==> config.mk <==
export PLATFORM = ihp-sg13g2
export DESIGN_NAME = regfile_dump
export DESIGN_NICKNAME = d
export VERILOG_FILES = /design/src/rtl/regfile_dump.sv
export SDC_FILE = /design/constraint.sdc
export NUM_CORES = 1
export LEC_CHECK = 0
export ABC_AREA = 0
export BUFFER_PORTS_ARGS = -buffer_cell sg13g2_buf_4
export CORE_ASPECT_RATIO = 1.2
export CORE_MARGIN = 20
export CORE_UTILIZATION = 35
export DETAILED_ROUTE_END_ITERATION = 8
export GPL_TIMING_DRIVEN = 0
export SKIP_CTS_REPAIR_TIMING = 1
export SYNTH_ARGS = -nofsm -noshare
export SYNTH_HDL_FRONTEND = slang
export SYNTH_SLANG_ARGS = --single-unit
==> constraint.sdc <==
create_clock -name clock -period 1.56 [get_ports clock]
set_clock_uncertainty 0.05 [all_clocks]
set_input_delay 0.39 -clock clock [delete_from_list [all_inputs] [get_ports clock]]
set_output_delay 0.39 -clock clock [all_outputs]
set_load 0.01 [all_outputs]
==> src/rtl/regfile_dump.sv <==
// regfile_dump
//   Walks a register file through its debug port (address + debug clock)
//   and streams every selected 32-bit word out as four bytes on a
//   valid/ready byte interface.
//
// Parameters
//   MSB_FIRST   1: byte 0 of each word is bits 31:24; 0: byte 0 is bits 7:0
//
// Ports
//   clock       sole clock, all state changes on its rising edge
//   reset       asynchronous active-low reset
//   start       single-cycle request to begin a dump (honoured only in IDLE)
//   abort       synchronous cancel of an in-progress dump
//   first_addr  first register index to dump
//   last_addr   last register index to dump (inclusive, wraps 31->0)
//   dbg_addr    register file debug read address
//   dbg_clock   register file debug clock (register file samples on rise)
//   dbg_data    register file debug read data
//   byte_data   outbound byte
//   byte_valid  byte_data is valid
//   byte_ready  sink accepts byte_data
//   busy        dump in progress (ADDR..SEND)
//   done        one-cycle pulse after the final byte has been accepted
module regfile_dump #(
  parameter bit MSB_FIRST = 1'b1
) (
  input  logic        clock,
  input  logic        reset,
  input  logic        start,
  input  logic        abort,
  input  logic [4:0]  first_addr,
  input  logic [4:0]  last_addr,
  output logic [4:0]  dbg_addr,
  output logic        dbg_clock,
  input  logic [31:0] dbg_data,
  output logic [7:0]  byte_data,
  output logic        byte_valid,
  input  logic        byte_ready,
  output logic        busy,
  output logic        done
);

  typedef enum logic [2:0] {
    IDLE    = 3'd0,
    ADDR    = 3'd1,
    STROBE  = 3'd2,
    CAPTURE = 3'd3,
    SEND    = 3'd4,
    DONE    = 3'd5
  } state_t;

  state_t      state_q, state_d;
  logic [4:0]  cur_addr_q, cur_addr_d;
  logic [4:0]  end_addr_q, end_addr_d;
  logic [1:0]  byte_idx_q, byte_idx_d;
  logic [31:0] word_q, word_d;

  logic [4:0]  dbg_addr_q, dbg_addr_d;
  logic        dbg_clock_q, dbg_clock_d;
  logic [7:0]  byte_data_q, byte_data_d;
  logic        byte_valid_q, byte_valid_d;
  logic        busy_q, busy_d;
  logic        done_q, done_d;

  // Byte lane selection for a given position within the word.
  function automatic logic [7:0] pick_byte(input logic [31:0] w, input logic [1:0] idx);
    logic [1:0] lane;
    logic [7:0] b;
    lane = MSB_FIRST ? (2'd3 - idx) : idx;
    case (lane)
      2'd0:    b = w[7:0];
      2'd1:    b = w[15:8];
      2'd2:    b = w[23:16];
      default: b = w[31:24];
    endcase
    return b;
  endfunction

  always_comb begin
    state_d      = state_q;
    cur_addr_d   = cur_addr_q;
    end_addr_d   = end_addr_q;
    byte_idx_d   = byte_idx_q;
    word_d       = word_q;
    dbg_addr_d   = dbg_addr_q;
    dbg_clock_d  = 1'b0;
    byte_data_d  = byte_data_q;
    byte_valid_d = 1'b0;
    busy_d       = 1'b0;
    done_d       = 1'b0;

    case (state_q)
      IDLE: begin
        // abort wins over a simultaneous start
        if (start && !abort) begin
          cur_addr_d = first_addr;
          end_addr_d = last_addr;
          state_d    = ADDR;
        end
      end
      ADDR:    state_d = STROBE;
      STROBE:  state_d = CAPTURE;
      CAPTURE: begin
        // register file output has settled since the debug clock rose
        word_d     = dbg_data;
        byte_idx_d = 2'd0;
        state_d    = SEND;
      end
      SEND: begin
        if (byte_valid_q && byte_ready) begin
          if (byte_idx_q == 2'd3) begin
            if (cur_addr_q == end_addr_q) begin
              state_d = DONE;
            end else begin
              cur_addr_d = cur_addr_q + 5'd1;  // 5-bit wrap 31->0
              state_d    = ADDR;
            end
          end else begin
            byte_idx_d = byte_idx_q + 2'd1;
          end
        end
      end
      DONE:    state_d = IDLE;
      default: state_d = IDLE;
    endcase

    if (abort && (state_q != IDLE)) begin
      state_d = IDLE;
    end

    // Outputs are registered from the state being entered so that they
    // line up with that state's cycle.
    if (state_d == ADDR) begin
      dbg_addr_d = cur_addr_d;
    end
    dbg_clock_d  = (state_d == STROBE);
    byte_valid_d = (state_d == SEND);
    busy_d       = (state_d == ADDR) || (state_d == STROBE) ||
                   (state_d == CAPTURE) || (state_d == SEND);
    done_d       = (state_d == DONE);
    // word_d/byte_idx_d are unchanged during a stall, so the byte holds.
    if (state_d == SEND) begin
      byte_data_d = pick_byte(word_d, byte_idx_d);
    end
  end

  always_ff @(posedge clock or negedge reset) begin
    if (!reset) begin
      state_q      <= IDLE;
      cur_addr_q   <= 5'd0;
      end_addr_q   <= 5'd0;
      byte_idx_q   <= 2'd0;
      word_q       <= 32'd0;
      dbg_addr_q   <= 5'd0;
      dbg_clock_q  <= 1'b0;
      byte_data_q  <= 8'd0;
      byte_valid_q <= 1'b0;
      busy_q       <= 1'b0;
      done_q       <= 1'b0;
    end else begin
      state_q      <= state_d;
      cur_addr_q   <= cur_addr_d;
      end_addr_q   <= end_addr_d;
      byte_idx_q   <= byte_idx_d;
      word_q       <= word_d;
      dbg_addr_q   <= dbg_addr_d;
      dbg_clock_q  <= dbg_clock_d;
      byte_data_q  <= byte_data_d;
      byte_valid_q <= byte_valid_d;
      busy_q       <= busy_d;
      done_q       <= done_d;
    end
  end

  assign dbg_addr   = dbg_addr_q;
  assign dbg_clock  = dbg_clock_q;
  assign byte_data  = byte_data_q;
  assign byte_valid = byte_valid_q;
  assign busy       = busy_q;
  assign done       = done_q;

endmodule

==> impl_metrics.toml, run 1 <==
[outcome]
status = "finished, violations left"
violations = "max-fanout violations"

[job]
cap_violations = 0

[synthesis]
yosysTopAreaCellShare_pct = 51.9
synth_most_common_cell = "dfrbpq_1"
synth_area_leader_cell = "dfrbpq_1"
synth_ff_type = "dfrbpq_1"
syn_nets = 359
ys_seq_area_share_pct = 51.9
syn_inst = 312
syn-cell-area_mm2 = 0.00604
ys_ff_latch = 64
netlist_top_cells_area = "dfrbpq_1 52%, mux2_1 15%, a221oi_1 4.3%"
synth_common_cells = "64 x dfrbpq_1, 50 x mux2_1, 23 x o21ai_1, 18 x a221oi_1, 17 x nor2_1"
yosysUniqueCellTypes = 36
postSynthAreaPerCell_um2 = 19.4
yosysWarnings = 1

[setup_path]
worstSetupPathType = "reg -> reg"
startpoint_type = "flip-flop"
path_max_fanout = 8
arrival_ns = 1.57
required_ns = 1.66
crit_path_end_kind = "flip-flop"

[finish]
final_core_util_pct = 48.1
syn_to_final_growth_pct = 33.2
drive_gt1_share_pct = 26.6
diodes = 0
finalNetCount = 477
fill_cells = 959

[floorplan]
die_area_mm2 = 0.0294
dieWidth_um = 160
rows = 37
ios = 64
die_h_um = 184
core-area_mm2 = 0.0167
start_util_pct = 36.1
n_tap_cell = 0

[placed_design]
routabilityCongestion = 0.501
io_buffers = 63
post-dp-hpwl_mm = 10.2

[sta]
hold_violations = 0
fin_crit_sh_pct = 94.1
tns_ns = 0
max_freq_ghz = 0.681
setup_viol_count_final = 0
relSlewSlack_pct = 84.9
slew_violations = 0
min_period_ns = 1.47
drv_fanout = 1
worstMarginPinSlew_ns = 0.379

[cts]
clk_latency_ns = 0.29
clkSinkCount = 64
cts_buffers = 17
tritoncts = "built"
clockBufferDepth = 2
root_buffer = "buf_8"
h-tree-depth = 4
clk_pin_slew_worst_paths_ns = 0.03

[power_and_ir_drop]
leakagePower_uw = 0.608
power_density_mw_per_mm2 = 982
max-vdd-ir-drop_mv = 8.48

[global_routing]
first_global_vias = 2878
grt.total_usage_pct = 6.21
grt_max_degree = 17
grt_pass1_wl_mm = 20.1
grt_overflow = 0
antenna_found_initial = 0

[routing]
antenna_left = 0
wl_per_cell_um = 30.7
viasPerCell = 6.51
wl_mm = 13.2
first_pass_iters = 4
drtIter0Drc = 233
drc = 0
vias = 2787

[hold_path]
min_path_type = "in -> reg"
[worst max-delay path, cell delays in order (launching register included)]
cell,delay (ns)
dfrbpq_1,0.23
nor2_2,0.18
nand4_1,0.12
buf_2,0.12
buf_4,0.08
buf_1,0.16
nand3_1,0.09
o21ai_1,0.06
a221oi_1,0.18
a22oi_1,0.08
[where the power goes]
part	internal [uW]	switching [uW]	total, uW
logic	1190	1020	2210
registers	3280	309	3590
clock network	1530	567	2100
total	6000	1900	7900
[logic make-up (layout without fill, tap and decap cells)]
kind of cell           count (synthesis)  after routing  synth area share, %
AO/OA/AOI/OAI                         66             66                 12.0
AND/OR/NAND/NOR                       98             98                 15.2
flip-flops                            64             64                 51.9
multiplexers                          50             50                 15.0
buffers and inverters                 27            143                 4.18
XOR/XNOR                               7              7                 1.68
[area by class of cell]
| class | instances | area (um2) | area share, % |
|---|---|---|---|
| Sequential cell | 64 | 3140 | 39.0 |
| Multi-Input combinational cell | 221 | 2670 | 33.3 |
| Timing Repair Buffer | 99 | 1230 | 15.3 |
| Clock buffer | 17 | 749 | 9.32 |
| Buffer | 15 | 181 | 2.26 |
| Inverter | 12 | 70.8 | 0.880 |
[registers in the layout, indices dropped and copies added (netlist names)]
name,cells
cur_addr_q,5
byte_valid,1
end_addr_q,5
done,1
byte_idx_q,2
word_q,32
state_q,3
dbg_clock,1
dbg_addr,5
byte_data,8
busy,1
[cell usage in the layout (no fill, tap or decap), types with 8 or more instances in the layout]
cell and count:
buf_16 16, nand3_1 11, inv_1 11, nand2_1 9, nand2b_1 8, a221oi_1 18, buf_1 33, mux2_1 50
a22oi_1 12, a21oi_1 11, o21ai_1 23, nor2_1 16, dfrbpq_1 64, buf_4 70, nor2b_1 16
[worst paths after layout]
check | from | to | slack, ns | cells past startpoint
min | last_addr[1] | end_addr_q[1] | 0.24 | 2
min reg2reg | byte_data[1] | byte_data[1] | 0.26 | 2
max reg2reg | state_q[0] | byte_data[6] | 0.09 | 9
min in group asynchronous | reset | word_q[22] | 0.51 | 3
max in group asynchronous | reset | byte_idx_q[0] | 0.29 | 5
max | state_q[0] | byte_data[6] | 0.09 | 9
[metal layers]
metal | up-vias | wire length (um) | track usage (%)
Metal5 | - | 17 | 0
Metal4 | 3 | 465 | 0
Metal3 | 90 | 5760 | 9.86
Metal2 | 1265 | 6920 | 15.7
Metal1 | 1429 | - | -
[per-stage QoR]
| step | instances | hold WS [ns] | area (um2) | setup WS, ns | power [uW] |
|---|---|---|---|---|---|
| 2_1_floorplan | 312 | 0.248 | 6040 | 0.228 | 4960 |
| 3_3_place_gp | 375 | 0.249 | 6950 | -0.218 | 5630 |
| 3_5_place_dp | 399 | 0.244 | 7130 | -0.429 | 5730 |
| 4_1_cts | 416 | 0.204 | 7880 | -0.407 | 7860 |
| 5_1_grt | 428 | 0.197 | 8040 | -0.0225 | 8290 |
| 6_report | 428 | 0.242 | 8040 | 0.0921 | 7900 |
Power figures use the tool's default switching activity.
==> run 2: changes to the inputs <==
- CORE_UTILIZATION: 35 -> 56
- PLACE_DENSITY: default -> 0.82
==> run 2 against run 1 <==
Against the previous run: critical path depth fell by 3; the flow still finishes with violations (max-fanout violations); combinational power barely moved; largest power group unchanged; core utilization increased by 26 points; sequential share of layout area grew 1.8 points; register-to-register slack lost 0.03 ns; global-route usage is 2.5 points higher; via count rose by 2.0%; fmax fell by 2.0%; clock power decreased by 42%; highest routed layer is now Metal4; sequential power about the same.
==> impl_metrics.toml, run 2 (synthesized netlist as in run 1, its figures left out) <==
[finish]
diodes = 0
finalNetCount = 476
final_common_cell = "buf_4"
final_core_util_pct = 74.1
layout_common_cells = "73 x buf_4, 64 x dfrbpq_1, 50 x mux2_1, 33 x buf_1, 23 x o21ai_1"
drive_gt1_share_pct = 26.2
largest_reg_flops = 32
syn_to_final_growth_pct = 27.2
largest-register = "word_q"

[routing]
first_pass_iters = 4
wl_per_cell_um = 30.1
drtIter0Drc = 228
vias = 2842
drc = 0
wl_mm = 12.9
viasPerCell = 6.66
antenna_left = 0

[cts]
tritoncts = "built"
root_buffer = "buf_4"
clk_latency_ns = 0.33
cts_buffers = 17
clkSinkCount = 64
clockBufferDepth = 2
h-tree-depth = 4
clk_pin_slew_worst_paths_ns = 0.03

[hold_path]
min_path_type = "in -> reg"

[sta]
setup_slack_ns = 0.0627
setup_viol_count_final = 0
fin_crit_sh_pct = 96.0
worstMarginPinSlew_ns = 0.348
drv_fanout = 1
min_period_ns = 1.50
slew_violations = 0
max_freq_ghz = 0.668
hold_violations = 0
relSlewSlack_pct = 86.1

[power_and_ir_drop]
leakagePower_uw = 0.235
max-vdd-ir-drop_mv = 8.15
power_density_mw_per_mm2 = 913

[placed_design]
place_ws_ns = -0.364
post-dp-hpwl_mm = 9.91
routabilityCongestion = 0.501
io_buffers = 63

[outcome]
violations = "max-fanout violations"
status = "finished, violations left"

[floorplan]
ios = 64
rows = 29
start_util_pct = 58.3
n_tap_cell = 0
die_area_mm2 = 0.0207
core-area_mm2 = 0.0104
die_h_um = 154
dieWidth_um = 135

[global_routing]
grt_overflow = 0
first_global_vias = 2799
grt_max_degree = 17
grt.total_usage_pct = 8.71
antenna_found_initial = 0
grt_pass1_wl_mm = 19.6

[job]
cap_violations = 0

[setup_path]
arrival_ns = 1.66
path_max_fanout = 7
startpoint_type = "flip-flop"
r2r_slack_ns = 0.06
worstSetupPathType = "reg -> reg"
crit_path_end_kind = "flip-flop"
required_ns = 1.72
## run 2: through the flow
stage	power, uW	instance area (um2)	hold slack (ns)	instances	TNS, ns
after floorplan	4960	6040	0.248	312	0
after global placement	5580	6950	0.240	375	-0.932
after detailed placement	5720	7140	0.245	400	-4.27
after CTS	6950	7530	0.186	417	-3.81
after global routing	7350	7680	0.169	427	-0.000730
final	7010	7680	0.198	427	0
## run 2: metal layers
metal	up-vias	track usage [%]	routed length (um)
Metal2	1282	23.3	6670
Metal5	-	0	0
Metal4	0	0.0898	1050
Metal3	140	12.7	5140
Metal1	1420	-	-
## run 2: critical path, cell delays in order, from the launching register on
cell      delay, ns
dfrbpq_1       0.27
xor2_1         0.12
nor3_2         0.21
a21oi_2        0.14
o21ai_1        0.20
nand2b_2       0.20
mux2_1         0.18
## run 2: worst paths after layout
check / startpoint / endpoint / depth (start not counted)
worst max register to register: cur_addr_q[1] / dbg_addr[2] / 6
worst min-delay path: dbg_data[19] / word_q[19] / 2
worst min register to register: byte_data[1] / byte_data[1] / 2
worst max-delay path: cur_addr_q[1] / dbg_addr[2] / 6
min in group asynchronous: reset / word_q[21] / 3
max in group asynchronous: reset / word_q[6] / 6
## run 2: report_power, final
part | switching (uW) | internal (uW)
Combinational | 1010 | 1170
Clock | 444 | 771
Sequential | 333 | 3280
Total | 1790 | 5220
## run 2: area by class of cell
cell class	count	area [um2]
multi-input combinational	221	2670
buffer	15	196
clock buffer	17	392
inverter	12	70.8
fill	434	2690
timing repair buffer	98	1220
sequential	64	3140
